## src/rtl/line_follow_ctrl.sv

```systemverilog
// Line-following robot controller: inductive tape sensors, cone/junction markers,
// two-process FSM driving an H-bridge direction code and PWM enables.
module line_follow_ctrl #(
  parameter int NSENS     = 3,
  parameter int PWM_W     = 8,
  parameter int DUTY_FWD  = 200,
  parameter int DUTY_TURN = 140,
  parameter int MIN_SPIN  = 1000,
  parameter int LOST_TO   = 5000
) (
  input  logic             clk,
  input  logic             rst_n,
  input  logic             run,
  input  logic [NSENS-1:0] induct,
  input  logic             proxim,
  input  logic             red,
  output logic [3:0]       motor_in,
  output logic [1:0]       motor_en,
  output logic [2:0]       state,
  output logic             fault,
  output logic [7:0]       jct_cnt
);

  localparam int C       = (NSENS - 1) / 2;
  localparam int TMR_MAX = (MIN_SPIN > LOST_TO) ? MIN_SPIN : LOST_TO;
  localparam int TMR_W   = $clog2(TMR_MAX + 1);

  localparam logic [3:0] M_FWD   = 4'b1001;
  localparam logic [3:0] M_LEFT  = 4'b0101;
  localparam logic [3:0] M_RIGHT = 4'b1010;
  localparam logic [3:0] M_HALT  = 4'b0000;

  typedef enum logic [2:0] {
    IDLE   = 3'd0,
    FOLLOW = 3'd1,
    JUNC   = 3'd2,
    SPIN   = 3'd3,
    LOST   = 3'd4,
    FAULT  = 3'd5
  } state_e;

  state_e             state_q, state_d;
  logic [NSENS-1:0]   ind_s1_q, ind_s1_d, ind_s2_q, ind_s2_d, on_q, on_d;
  logic [2:0]         prx_sync_q, prx_sync_d, red_sync_q, red_sync_d;
  logic [1:0]         rdy_q, rdy_d;
  logic [TMR_W-1:0]   tmr_q, tmr_d;
  logic [PWM_W-1:0]   pwm_cnt_q, pwm_cnt_d;
  logic [3:0]         motor_in_q, motor_in_d, last_cmd_q, last_cmd_d;
  logic [1:0]         motor_en_q, motor_en_d;
  logic               fault_q, fault_d, dir_sel_q, dir_sel_d, cone_flag_q, cone_flag_d;
  logic [7:0]         jct_cnt_q, jct_cnt_d;

  logic               prx_rise, red_rise, red_fall;
  logic               pat_jct, pat_none, in_fj, tmr_done, lost_to;
  logic [3:0]         dec_cmd;
  logic [PWM_W:0]     duty;
  int                 n_above, n_below;

  assign prx_rise = prx_sync_q[1] & ~prx_sync_q[2];
  assign red_rise = red_sync_q[1] & ~red_sync_q[2];
  assign red_fall = ~red_sync_q[1] & red_sync_q[2];

  // Sensor pattern decode on the registered on-tape vector
  always_comb begin
    n_above  = 0;
    n_below  = 0;
    for (int i = 0; i < NSENS; i++) begin
      if (on_q[i]) begin
        if (i > C)      n_above = n_above + 1;
        else if (i < C) n_below = n_below + 1;
      end
    end
    pat_jct  = &on_q;
    pat_none = ~|on_q;
    if (n_above > n_below)      dec_cmd = M_LEFT;
    else if (n_above < n_below) dec_cmd = M_RIGHT;
    else                        dec_cmd = M_FWD;
  end

  always_comb begin
    ind_s1_d    = induct;
    ind_s2_d    = ind_s1_q;
    on_d        = ~ind_s2_q;
    prx_sync_d  = {prx_sync_q[1:0], proxim};
    red_sync_d  = {red_sync_q[1:0], red};
    rdy_d       = {rdy_q[0], 1'b1};
    pwm_cnt_d   = pwm_cnt_q + 1'b1;
    state_d     = state_q;
    jct_cnt_d   = jct_cnt_q;
    dir_sel_d   = dir_sel_q;
    cone_flag_d = cone_flag_q;
    last_cmd_d  = last_cmd_q;
    in_fj       = (state_q == FOLLOW) || (state_q == JUNC);
    tmr_done    = tmr_q >= TMR_W'(MIN_SPIN - 1);
    lost_to     = tmr_q >= TMR_W'(LOST_TO - 1);

    // No transitions until the released reset has been seen on two edges
    if (rdy_q[1]) begin
      if (!run) begin
        state_d = IDLE;
      end else begin
        if (red_rise) begin
          jct_cnt_d = jct_cnt_q + 8'd1;
          dir_sel_d = ~dir_sel_q;
        end
        if (red_fall) cone_flag_d = 1'b0;
        if ((state_q == LOST) && lost_to) begin
          state_d = FAULT;
        end else if (prx_rise && in_fj) begin
          state_d     = SPIN;
          cone_flag_d = ~cone_flag_q;
        end else if (red_rise && cone_flag_q && in_fj) begin
          state_d = SPIN;
        end else begin
          case (state_q)
            IDLE:    state_d = FOLLOW;
            FOLLOW:  if (pat_jct) state_d = JUNC; else if (pat_none) state_d = LOST;
            JUNC:    if (tmr_done && on_q[C] && !pat_jct) state_d = FOLLOW;
            SPIN:    if (tmr_done && on_q[C]) state_d = FOLLOW;
            LOST:    if (!pat_none) state_d = FOLLOW;
            default: state_d = state_q;
          endcase
        end
      end
    end

    // Turn/lost timer restarts on every state entry and saturates
    tmr_d = tmr_q;
    if (state_d != state_q) tmr_d = '0;
    else if (((state_q == JUNC) || (state_q == SPIN) || (state_q == LOST)) &&
             (tmr_q != TMR_W'(TMR_MAX)))
      tmr_d = tmr_q + 1'b1;

    case (state_d)
      FOLLOW: begin
        if (pat_jct || pat_none) begin
          motor_in_d = last_cmd_q;
        end else begin
          motor_in_d = dec_cmd;
          last_cmd_d = dec_cmd;
        end
      end
      JUNC:    motor_in_d = dir_sel_d ? M_LEFT : M_RIGHT;
      SPIN:    motor_in_d = M_RIGHT;
      LOST:    motor_in_d = last_cmd_q;
      default: motor_in_d = M_HALT;
    endcase

    case (motor_in_d)
      M_FWD:           duty = (PWM_W+1)'(DUTY_FWD);
      M_LEFT, M_RIGHT: duty = (PWM_W+1)'(DUTY_TURN);
      default:         duty = '0;
    endcase
    motor_en_d = ({1'b0, pwm_cnt_q} < duty) ? 2'b11 : 2'b00;
    fault_d    = (state_d == FAULT);
  end

  always_ff @(posedge clk or negedge rst_n) begin
    if (!rst_n) begin
      ind_s1_q    <= '0;
      ind_s2_q    <= '0;
      on_q        <= '0;
      prx_sync_q  <= '0;
      red_sync_q  <= '0;
      rdy_q       <= '0;
      pwm_cnt_q   <= '0;
      tmr_q       <= '0;
      state_q     <= IDLE;
      motor_in_q  <= M_HALT;
      motor_en_q  <= 2'b00;
      fault_q     <= 1'b0;
      jct_cnt_q   <= 8'd0;
      dir_sel_q   <= 1'b0;
      cone_flag_q <= 1'b0;
      last_cmd_q  <= M_FWD;
    end else begin
      ind_s1_q    <= ind_s1_d;
      ind_s2_q    <= ind_s2_d;
      on_q        <= on_d;
      prx_sync_q  <= prx_sync_d;
      red_sync_q  <= red_sync_d;
      rdy_q       <= rdy_d;
      pwm_cnt_q   <= pwm_cnt_d;
      tmr_q       <= tmr_d;
      state_q     <= state_d;
      motor_in_q  <= motor_in_d;
      motor_en_q  <= motor_en_d;
      fault_q     <= fault_d;
      jct_cnt_q   <= jct_cnt_d;
      dir_sel_q   <= dir_sel_d;
      cone_flag_q <= cone_flag_d;
      last_cmd_q  <= last_cmd_d;
    end
  end

  assign motor_in = motor_in_q;
  assign motor_en = motor_en_q;
  assign state    = state_q;
  assign fault    = fault_q;
  assign jct_cnt  = jct_cnt_q;

endmodule

```

## config.mk

```make
export PLATFORM = asap7
export DESIGN_NAME = line_follow_ctrl
export DESIGN_NICKNAME = d
export VERILOG_FILES = /design/src/rtl/line_follow_ctrl.sv
export SDC_FILE = /design/constraint.sdc
export NUM_CORES = 1
export LEC_CHECK = 0
export ABC_AREA = 1
export BUFFER_PORTS_ARGS = -buffer_cell BUFx4_ASAP7_75t_R
export CAP_MARGIN = 5
export CORE_ASPECT_RATIO = 0.75
export CORE_UTILIZATION = 55
export CORNER = TC
export CTS_BUF_LIST = BUFx2_ASAP7_75t_R
export DETAILED_ROUTE_END_ITERATION = 12
export PLACE_DENSITY_LB_ADDON = 0.3
export SLEW_MARGIN = 20
export SYNTH_ARGS = -nofsm -noshare
export SYNTH_HDL_FRONTEND = slang
export SYNTH_SLANG_ARGS = --single-unit
```

## constraint.sdc

```tcl
# times in ps, capacitances in fF
create_clock -name clk -period 435 [get_ports clk]
set_input_delay 0 -clock clk [delete_from_list [all_inputs] [get_ports clk]]
set_output_delay 0 -clock clk [all_outputs]
set_load 1 [all_outputs]
```

==> flow_metrics.tcl, run 1 <==
set metrics [dict create \
    first_global_vias 2919 \
    clock-root-buffer "BUFx2_ASAP7_75t_R" \
    placed_cells 492 \
    finalSetupTns_ps 0 \
    yosys-top-cells-area "DFFASRHQNx1_ASAP7_75t_R 47%, NOR2x1_ASAP7_75t_R 6.9%, XOR2x2_ASAP7_75t_R 6.8%" \
    rsz0062_at_grt "no" \
    pin_count_of_the_biggest_net_entering_global_routing 62 \
    path_buf_inv 1 \
    drive_above_1_share 0.2758 \
    min_delay_endpoint "state[1]" \
    total_of_flip_flops_plus_latches_after_synthesis 61 \
    max_slew.worst_pin.slew_ps 103.9 \
    worst-r2r-cell-count 14 \
    crit_path_cell_trace "INVx8 -> NAND2x2 -> OAI21x1 -> NAND2x1 -> NAND2x1 -> AOI21x1 -> NAND2x1 -> AOI21x1 -> NAND3x2 -> NOR2x2 -> OAI21x1 -> AND3x1 -> NOR2x1 -> NOR2x1" \
    end_kind "flip-flop" \
    post_layout_nets 479 \
    crit_path_max_fanout 8 \
    hold_path.startpoint "run" \
    detailedRoute.firstPassIterationCount 3 \
    tritoncts "built" \
    detail_route.iter0.violations 48 \
    detailroute.via_count 3155 \
    cell_area_synth_um2 49.66 \
    outcome "complete, no violations" \
    die_area_um2 132.7 \
    timing.hold.worst.class "in2reg" \
    worst_r2r_startpoint "state[0]" \
    timing.critical_path.mode_cell "NAND2x1_ASAP7_75t_R" \
    drt-wirelength-per-cell_um 1.413 \
    grt-ovfl-total 0 \
    max_slew_margin 0.6753 \
    coreArea_um2 88.35 \
    maxCapViolCount 0 \
    critPathLaunchType "flip-flop" \
    port_buffers 25 \
    first_pass_grt_wire_length_um 1269 \
    final_design_area_no_fill_um2 59.66 \
    clkSinkCount 61 \
    min_period_over_period 0.9617 \
    cp_data_required_time_ps 480 \
    post_route_drc_violation_count 0 \
    power-per-cell-area_nw_per_um2 6832 \
    sequential_cell_area_um2 23.12 \
    syn-instance-count 346 \
    area_growth_syn_to_layout_pct 20.14 \
    yosysWarningCount 1 \
    yosys.area.top_type_share 0.4656 \
    ant_nets 0 \
    worst_hold_path_stage_count 5 \
    fmax_mhz 2390 \
    final_hold_violations 0 \
    placement_setup_slack_ps 21.44 \
    ir_worst_vdd_v 0.003415 \
    critical_path.max_stage_delay_ps 101 \
    static-leakage-power_nw 43.66 \
    setup_clock_skew_after_layout_ps 6.722 \
    worst_skew_pair_latency_ps 63 \
    timing.rr.end "motor_en[0]" \
    ioPinCount 26 \
    yosysSeqAreaShare 0.4656 \
    multi_input_comb_area_um2 21.96 \
    synthesis.area_per_instance_um2 0.1435 \
    number_of_fill_cells 450 \
    floorplan.initialDensity 0.5620 \
    final_cell_count_no_fill 535 \
    groute.usage.overall 0.07482 \
    cts_buffer_depth 2 \
    regToRegSetupSlack_ps 17 \
    antenna_cells_inserted 0 \
    setup_ws_ps 16.65 \
    critPathSlowestCell "DFFASRHQNx1_ASAP7_75t_R" \
    die_height_um 10.23 \
    cts_buffers 9 \
    ctsHtreeMaxLevel 3 \
    synth.lib_cells_used.distinct 35 \
    detailed_place_hpwl_um 568.3 \
    routed_wl_um 756 \
    critical_path.top_delay_family "simple AND/OR/NAND/NOR gates" \
    fp-row-count 30 \
    worst-endpoint-arrival_ps 463 \
    clk_pin_slew_ps 34 \
    crit_path_class "reg2reg" \
    detailed_place.area_um2 56.31 \
    period_minus_slack_ps 418.4 \
    final_core_utilization 0.6752 \
    yosysTopAreaCell "DFFASRHQNx1_ASAP7_75t_R" \
    place_congestion 0.5867 \
    report.final.setup_viol 0 \
    fp.dieW_um 12.97 \
    routed_via_density 5.897 \
    finalMaxSlewViolations 0 \
]
## registers in the layout (all words and copies together), names as in the netlist, 2 cells and up
register / count
red_sync_q: 3
on_q: 3
prx_sync_q: 3
motor_in: 4
pwm_cnt_q: 8
jct_cnt: 8
last_cmd_q: 4
tmr_q: 13
ind_s1_q: 3
rdy_q: 2
state: 3
ind_s2_q: 3
## cell usage in the layout (no fill, tap or decap), types with 4 or more instances in the layout
cell type                 n
AO21x1_ASAP7_75t_R       14
OA21x2_ASAP7_75t_R        5
AND2x2_ASAP7_75t_R        9
NOR2x1_ASAP7_75t_R       39
BUFx4_ASAP7_75t_R        25
BUFx2_ASAP7_75t_R        32
XOR2x2_ASAP7_75t_R       21
NAND2x1_ASAP7_75t_R      33
TIEHIx1_ASAP7_75t_R      62
AND3x1_ASAP7_75t_R       13
INVx2_ASAP7_75t_R         4
INVx1_ASAP7_75t_R        70
BUFx3_ASAP7_75t_R        10
AOI21x1_ASAP7_75t_R      14
DFFASRHQNx1_ASAP7_75t_R  61
OAI21x1_ASAP7_75t_R      26
NOR2x2_ASAP7_75t_R        4
## cells by family (layout without fill, tap and decap cells)
| family | Yosys count | in the layout | share of synthesized area |
|---|---|---|---|
| simple gates | 114 | 114 | 0.2234 |
| buf+inv | 83 | 151 | 0.09131 |
| compound gates | 62 | 62 | 0.1377 |
| flops | 61 | 61 | 0.4656 |
| xor+xnor | 25 | 25 | 0.08103 |
| other cells | 1 | 62 | 0.0008808 |
## worst min-delay path, cell delays in order
cell                 delay, ps
BUFx4_ASAP7_75t_R           22
INVx1_ASAP7_75t_R            9
NOR2x1_ASAP7_75t_R          24
OAI21x1_ASAP7_75t_R         17
NAND2x1_ASAP7_75t_R         13
## where the power goes
part | internal [W] | switching, W
clock | 0.0000270 | 0.0000638
sequential | 0.000150 | 0.0000157
combinational | 0.0000693 | 0.0000815
## final cells by class
class | instances | area share
clock buffers | 9 | 0.01100
clock inverters | 6 | 0.008309
inverters | 77 | 0.06183
multi-input cells | 201 | 0.3680
flip-flops and latches | 61 | 0.3876
well taps | 60 | 0.02933
tie cells | 62 | 0.04545
repair buffers | 59 | 0.08847
## routing by layer
layer  routed length [um]  vias up  share of wire  GRT usage
M2                    313     1762           0.41     0.1807
M7                      0        -              0          0
M5                     13        0          0.017    0.01588
M3                    359      140           0.47     0.1405
M1                      -     1237              -          -
M4                     69       16          0.091    0.03069
M6                      0        0              0          0
## cells in the mapped netlist
| master | n |
|---|---|
| INVx4_ASAP7_75t_R | 1 |
| NOR2x2_ASAP7_75t_R | 4 |
| NOR2x1_ASAP7_75t_R | 39 |
| AND3x4_ASAP7_75t_R | 1 |
| NAND2x2_ASAP7_75t_R | 1 |
| XOR2x2_ASAP7_75t_R | 21 |
| OAI21x1_ASAP7_75t_R | 26 |
| INVx3_ASAP7_75t_R | 1 |
| OA21x2_ASAP7_75t_R | 5 |
| XOR2x1_ASAP7_75t_R | 1 |
| INVx2_ASAP7_75t_R | 3 |
| BUFx12f_ASAP7_75t_R | 1 |
| AO21x1_ASAP7_75t_R | 14 |
| NAND2x1_ASAP7_75t_R | 33 |
| INVx1_ASAP7_75t_R | 70 |
| OR3x1_ASAP7_75t_R | 3 |
| NAND3x1_ASAP7_75t_R | 2 |
| AOI211x1_ASAP7_75t_R | 1 |
| DFFASRHQNx1_ASAP7_75t_R | 61 |
| TIEHIx1_ASAP7_75t_R | 1 |
| NAND3x2_ASAP7_75t_R | 2 |
| BUFx2_ASAP7_75t_R | 2 |
| AOI21x1_ASAP7_75t_R | 14 |
| BUFx6f_ASAP7_75t_R | 3 |
| AND5x1_ASAP7_75t_R | 2 |
| INVx8_ASAP7_75t_R | 2 |
| AND2x2_ASAP7_75t_R | 9 |
| XNOR2x2_ASAP7_75t_R | 3 |
| AND3x1_ASAP7_75t_R | 13 |
| AND4x1_ASAP7_75t_R | 2 |
| OAI22x1_ASAP7_75t_R | 1 |
| OR2x2_ASAP7_75t_R | 1 |
| AND2x4_ASAP7_75t_R | 1 |
| AND3x2_ASAP7_75t_R | 1 |
| OA211x2_ASAP7_75t_R | 1 |
## how the worst max path moves through the flow
stage               slack (ps)          end  cells after the start     start
floorplan                   48  motor_en[0]                     14  tmr_q[8]
global placement            29  motor_en[0]                     14  state[0]
detailed placement          21  motor_en[0]                     14  state[0]
CTS                         15  motor_en[0]                     14  state[0]
global route                 2  motor_en[0]                     14  state[0]
finish                      17  motor_en[0]                     14  state[0]
## timing repair
item                                    CTS  global route
hold buffers                             24             0
endpoints found under the setup margin    0             1
setup buffers                             0             4
endpoints found under the hold margin    66             0
## metrics by stage
step           hold WS [ps]   power, W
2_1_floorplan        -26.67  0.0002776
3_3_place_gp          12.50  0.0003124
3_5_place_dp          12.56  0.0003138
4_1_cts               2.499  0.0004066
5_1_grt              0.7861  0.0004231
6_report              5.185  0.0004076
Power figures use the tool's default switching activity.
==> run 2, diff against run 1 <==
CORE_ASPECT_RATIO = default   (was 0.75)
==> flow_metrics.tcl, run 2 (same netlist as run 1, synthesis figures left out) <==
set metrics [dict create \
    clkSinkCount 61 \
    die_height_um 11.50 \
    cp_data_required_time_ps 478 \
    drive_above_1_share 0.2712 \
    cts_buffer_depth 2 \
    clock-root-buffer "BUFx2_ASAP7_75t_R" \
    detailed_place_hpwl_um 558 \
    largest_register "tmr_q" \
    floorplan.initialDensity 0.5724 \
    timing.critical_path.mode_cell "NAND2x1_ASAP7_75t_R" \
    maxCapViolCount 0 \
    critPathSlowestCell "DFFASRHQNx1_ASAP7_75t_R" \
    worst-endpoint-arrival_ps 456 \
    final_design_area_no_fill_um2 59.68 \
    crit_path_max_fanout 9 \
    antenna_cells_inserted 0 \
    ant_nets 0 \
    cts_buffers 9 \
    finalSetupTns_ps 0 \
    mostFrequentLayoutCell "INVx1_ASAP7_75t_R" \
    critical_path.top_delay_family "simple AND/OR/NAND/NOR gates" \
    tritoncts "built" \
    ioPinCount 26 \
    rsz0062_at_grt "no" \
    detailedRoute.firstPassIterationCount 3 \
    power-per-cell-area_nw_per_um2 6789 \
    routed_via_density 5.728 \
    largest_register_ffs 13 \
    port_buffers 25 \
    setup_clock_skew_after_layout_ps 5.746 \
    finalMaxSlewViolations 0 \
    ctsHtreeMaxLevel 3 \
    crit_path_class "reg2reg" \
    final_cell_count_no_fill 540 \
    routed_wl_um 745 \
    end_kind "flip-flop" \
    ir_worst_vdd_v 0.002218 \
    drt-wirelength-per-cell_um 1.380 \
    period_minus_slack_ps 413.8 \
    post_route_drc_violation_count 0 \
    post_layout_nets 475 \
    most-common-layout-cells "70 x INVx1_ASAP7_75t_R, 62 x TIEHIx1_ASAP7_75t_R, 61 x DFFASRHQNx1_ASAP7_75t_R, 39 x NOR2x1_ASAP7_75t_R" \
    pin_count_of_the_biggest_net_entering_global_routing 62 \
    grt-ovfl-total 0 \
    worst_skew_pair_latency_ps 62 \
    area_growth_syn_to_layout_pct 20.17 \
    outcome "complete, no violations" \
    first_global_vias 2982 \
    critical_path.max_stage_delay_ps 86 \
    timing.hold.worst.class "in2async" \
    critPathLaunchType "flip-flop" \
    coreArea_um2 86.75 \
    first_pass_grt_wire_length_um 1316 \
    static-leakage-power_nw 43.35 \
    groute.usage.overall 0.07554 \
    placed_cells 499 \
    fp.dieW_um 11.50 \
    min_period_over_period 0.9512 \
    clk_pin_slew_ps 34 \
    max_slew.worst_pin.slew_ps 101.2 \
    path_buf_inv 2 \
    final_hold_violations 0 \
    fmax_mhz 2417 \
    detailed_place.area_um2 56.45 \
    max_slew_margin 0.6837 \
    die_area_um2 132.3 \
    place_congestion 0.5773 \
    report.final.setup_viol 0 \
    detailroute.via_count 3093 \
    crit_path_cell_trace "INVx4 -> NAND3x2 -> OAI21x1 -> NAND2x1 -> NAND2x1 -> AOI21x1 -> NAND2x1 -> AOI21x1 -> XOR2x2 -> NAND2x1 -> NOR2x2 -> INVx2 -> OR3x1 -> OAI21x1" \
    detail_route.iter0.violations 55 \
    fp-row-count 34 \
]
-- run 2: per-layer routing --
layer  part of all wire  vias up  GRT usage  routed length (um)
M1                    -     1230          -                   -
M2                 0.38     1715     0.1716                 283
M3                 0.52      125     0.1495                 384
M4                0.079       23    0.02809                  59
M5                0.024        0    0.02287                  18
M6                    0        0          0                   0
M7                    0        -          0                   0
-- run 2: tightest hold or removal path: stages --
cell and delay (ps):
BUFx2_ASAP7_75t_R 13, BUFx2_ASAP7_75t_R 16, BUFx2_ASAP7_75t_R 16, BUFx4_ASAP7_75t_R 21
BUFx8_ASAP7_75t_R 38
-- run 2: report_power, final --
part           internal [W]  switching (W)  total [W]
registers          0.000150      0.0000138   0.000164
clock network     0.0000292      0.0000642  0.0000934
logic             0.0000662      0.0000814   0.000148
total              0.000246       0.000159   0.000405
-- run 2: cell type report --
cell class,instances,area [um2]
multi-input combinational,201,21.96
sequential,61,23.12
tap,68,1.983
clock inverter,6,0.4957
timing repair buffer,55,4.986
clock buffer,10,0.7290
fill,448,27.08
inverter,77,3.689
tie,62,2.712
-- run 2: timing repair --
action,4_1_cts,5_1_grt
endpoints found under the setup margin,0,3
hold buffers,24,0
endpoints found under the hold margin,66,0
setup buffers,0,1
-- run 2: worst paths after layout --
kind	from	end	slack, ps	depth (start not counted)
min	rst_n	jct_cnt[7]	4	5
min reg2reg	ind_s2_q[2]	on_q[2]	35	0
max in group asynchronous	rst_n	last_cmd_q[3]	366	5
min in group clk	run	state[1]	7	5
max	state[1]	tmr_q[9]	21	14
max reg2reg	state[1]	tmr_q[9]	21	14
-- run 2: per-stage QoR --
step	worst slack [ps]	util	power, W	hold WS, ps
final	21.24	0.6879	0.0004051	3.842
after floorplan	48.04	-	0.0002776	-26.67
after CTS	7.514	0.6862	0.0004061	3.985
after global routing	1.225	0.6879	0.0004209	2.616
after global placement	17.87	0.6508	0.0003093	12.48
after detailed placement	10.25	0.6508	0.0003113	12.54
==> run 3, diff against run 2 <==
clock period = 500 ps   (was 435 ps; I/O delays follow)
==> flow_metrics.tcl, run 3 (same netlist as run 1, synthesis figures left out) <==
set metrics [dict create \
    outcome "complete, no violations" \
    cts_buffers 9 \
    clock-root-buffer "BUFx2_ASAP7_75t_R" \
    m4_length_um 67 \
    setup_clock_skew_after_layout_ps 6.485 \
    m3WireLength_um 378 \
    place_congestion 0.5666 \
    clk_pin_slew_ps 35 \
    worst_r2r_startpoint "state[0]" \
    worst-endpoint-arrival_ps 486 \
    fmax_mhz 2262 \
    min_period_over_period 0.8842 \
    timing.hold.worst.class "in2reg" \
    maxCapViolCount 0 \
    min_delay_endpoint "state[1]" \
    placement_setup_slack_ps 63.69 \
    most-common-layout-cells "70 x INVx1_ASAP7_75t_R, 62 x TIEHIx1_ASAP7_75t_R, 61 x DFFASRHQNx1_ASAP7_75t_R, 39 x NOR2x1_ASAP7_75t_R, 33 x NAND2x1_ASAP7_75t_R" \
    report.final.setup_viol 0 \
    ioPinCount 26 \
    worst_hold_path_stage_count 5 \
    first_pass_grt_wire_length_um 1320 \
    power-per-cell-area_nw_per_um2 5934 \
    post_route_drc_violation_count 0 \
    p_switching_w 0.0001420 \
    timing.rr.end "tmr_q[9]" \
    groute.usage.overall 0.07567 \
    max_slew.worst_pin.slew_ps 108.4 \
    coreArea_um2 86.75 \
    final_hold_violations 0 \
    drt-wirelength-per-cell_um 1.401 \
    finalMaxSlewViolations 0 \
    ant_nets 0 \
    end_kind "flip-flop" \
    rsz0062_at_grt "no" \
    grt-ovfl-total 0 \
    largest_register_ffs 13 \
    post_cts.repair.setup_buffers 0 \
    finalSetupTns_ps 0 \
    wl_m2_um 287 \
    die_area_um2 132.3 \
    intPower_w 0.0002111 \
    post_layout_nets 471 \
    port_buffers 25 \
    detail_route.iter0.violations 78 \
    hold_path.startpoint "run" \
    tritoncts "built" \
    first_global_vias 2952 \
    worst-r2r-cell-count 13 \
    max_slew_margin 0.6613 \
    regToRegSetupSlack_ps 58 \
    antenna_cells_inserted 0 \
    detailedRoute.firstPassIterationCount 3 \
    holdBufCountCts 24 \
    top_layer "M5" \
    period_minus_slack_ps 442.1 \
    pin_count_of_the_biggest_net_entering_global_routing 62 \
    ctsHtreeMaxLevel 3 \
    static-leakage-power_nw 42.77 \
    seqPwrFrac 0.410 \
    comb_power_share 0.349 \
    crit_path_class "reg2reg" \
    cp_data_required_time_ps 544 \
    pwr-share-clk 0.241 \
    power.share.switching 0.4021 \
    routed_via_density 5.806 \
    crit_path_max_fanout 9 \
    worst_skew_pair_latency_ps 64 \
    routed_wl_um 751 \
    fp.dieW_um 11.50 \
    detailed_place_hpwl_um 563 \
    detailroute.via_count 3112 \
    cts_buffer_depth 2 \
    critPathLaunchType "flip-flop" \
    setup_ws_ps 57.91 \
    clkSinkCount 61 \
    largest_register "tmr_q" \
    die_height_um 11.50 \
    drive_above_1_share 0.2650 \
    mostFrequentLayoutCell "INVx1_ASAP7_75t_R" \
    ir_worst_vdd_v 0.001852 \
    area_growth_syn_to_layout_pct 19.85 \
    floorplan.initialDensity 0.5724 \
    fp-row-count 34 \
]
==> run 3: cell types whose count changed in the layout (fill, tap and decap cells not counted) <==
cell                      before  now
INVx5_ASAP7_75t_R              1    0
INVx6_ASAP7_75t_R              1    2
INVx4_ASAP7_75t_R              2    1
CKINVDCx5p33_ASAP7_75t_R       0    1
BUFx3_ASAP7_75t_R              5    2
INVx3_ASAP7_75t_R              2    3
BUFx2_ASAP7_75t_R             33   32
BUFx6f_ASAP7_75t_R             1    0
==> run 3: critical path, cell delays in order (launching register included) <==
cell                     delay [ps]
DFFASRHQNx1_ASAP7_75t_R         108
NAND3x2_ASAP7_75t_R              41
OAI21x1_ASAP7_75t_R              31
NAND2x1_ASAP7_75t_R              23
NAND2x1_ASAP7_75t_R              16
AOI21x1_ASAP7_75t_R              16
NAND2x1_ASAP7_75t_R              12
AOI21x1_ASAP7_75t_R              32
XOR2x2_ASAP7_75t_R               32
NAND2x1_ASAP7_75t_R              13
NOR2x2_ASAP7_75t_R               24
INVx2_ASAP7_75t_R                25
OR3x1_ASAP7_75t_R                36
OAI21x1_ASAP7_75t_R              10
==> run 3: cell type report <==
class | instances | area, um2
inverters | 77 | 3.689
clock inverters | 7 | 0.8165
well taps | 68 | 1.983
flip-flops and latches | 61 | 23.12
clock buffers | 9 | 0.6561
tie cells | 62 | 2.712
repair buffers | 51 | 4.578
multi-input cells | 201 | 21.96
fillers | 469 | 27.24
==> run 3: layer usage <==
layer	global-route usage	vias up
M1	-	1223
M2	0.1756	1708
M3	0.1488	160
M4	0.02540	21
M5	0.02318	0
M6	0	0
M7	0	-
==> run 3: power groups by stage <==
stage                     registers (W)   logic, W  clock network (W)
after floorplan                0.000145  0.0000968                  0
after global placement         0.000148   0.000119                  0
after detailed placement       0.000149   0.000120                  0
after CTS                      0.000145   0.000124          0.0000860
after global routing           0.000146   0.000130          0.0000909
final                          0.000145   0.000123          0.0000851
==> run 3: worst max-delay path by stage <==
stage / from / to / slack [ps] / depth (start not counted)
floorplan: tmr_q[8] / motor_en[0] / 113 / 14
global placement: state[0] / tmr_q[9] / 75 / 13
detailed placement: state[0] / tmr_q[9] / 64 / 13
CTS: state[0] / tmr_q[9] / 61 / 13
global route: state[1] / tmr_q[8] / 47 / 14
finish: state[0] / tmr_q[9] / 58 / 13
==> run 3: through the flow <==
step / power [W] / cell area (um2) / cells / hold WS (ps) / util
after floorplan: 0.0002416 / 52.33 / 407 / -26.67 / -
after global placement: 0.0002670 / 56.19 / 496 / 12.47 / 0.6477
after detailed placement: 0.0002689 / 56.19 / 496 / 12.54 / 0.6477
after CTS: 0.0003547 / 59.52 / 536 / 1.359 / 0.6861
after global routing: 0.0003665 / 59.52 / 536 / 0.3542 / 0.6861
final: 0.0003532 / 59.52 / 536 / 4.416 / 0.6861
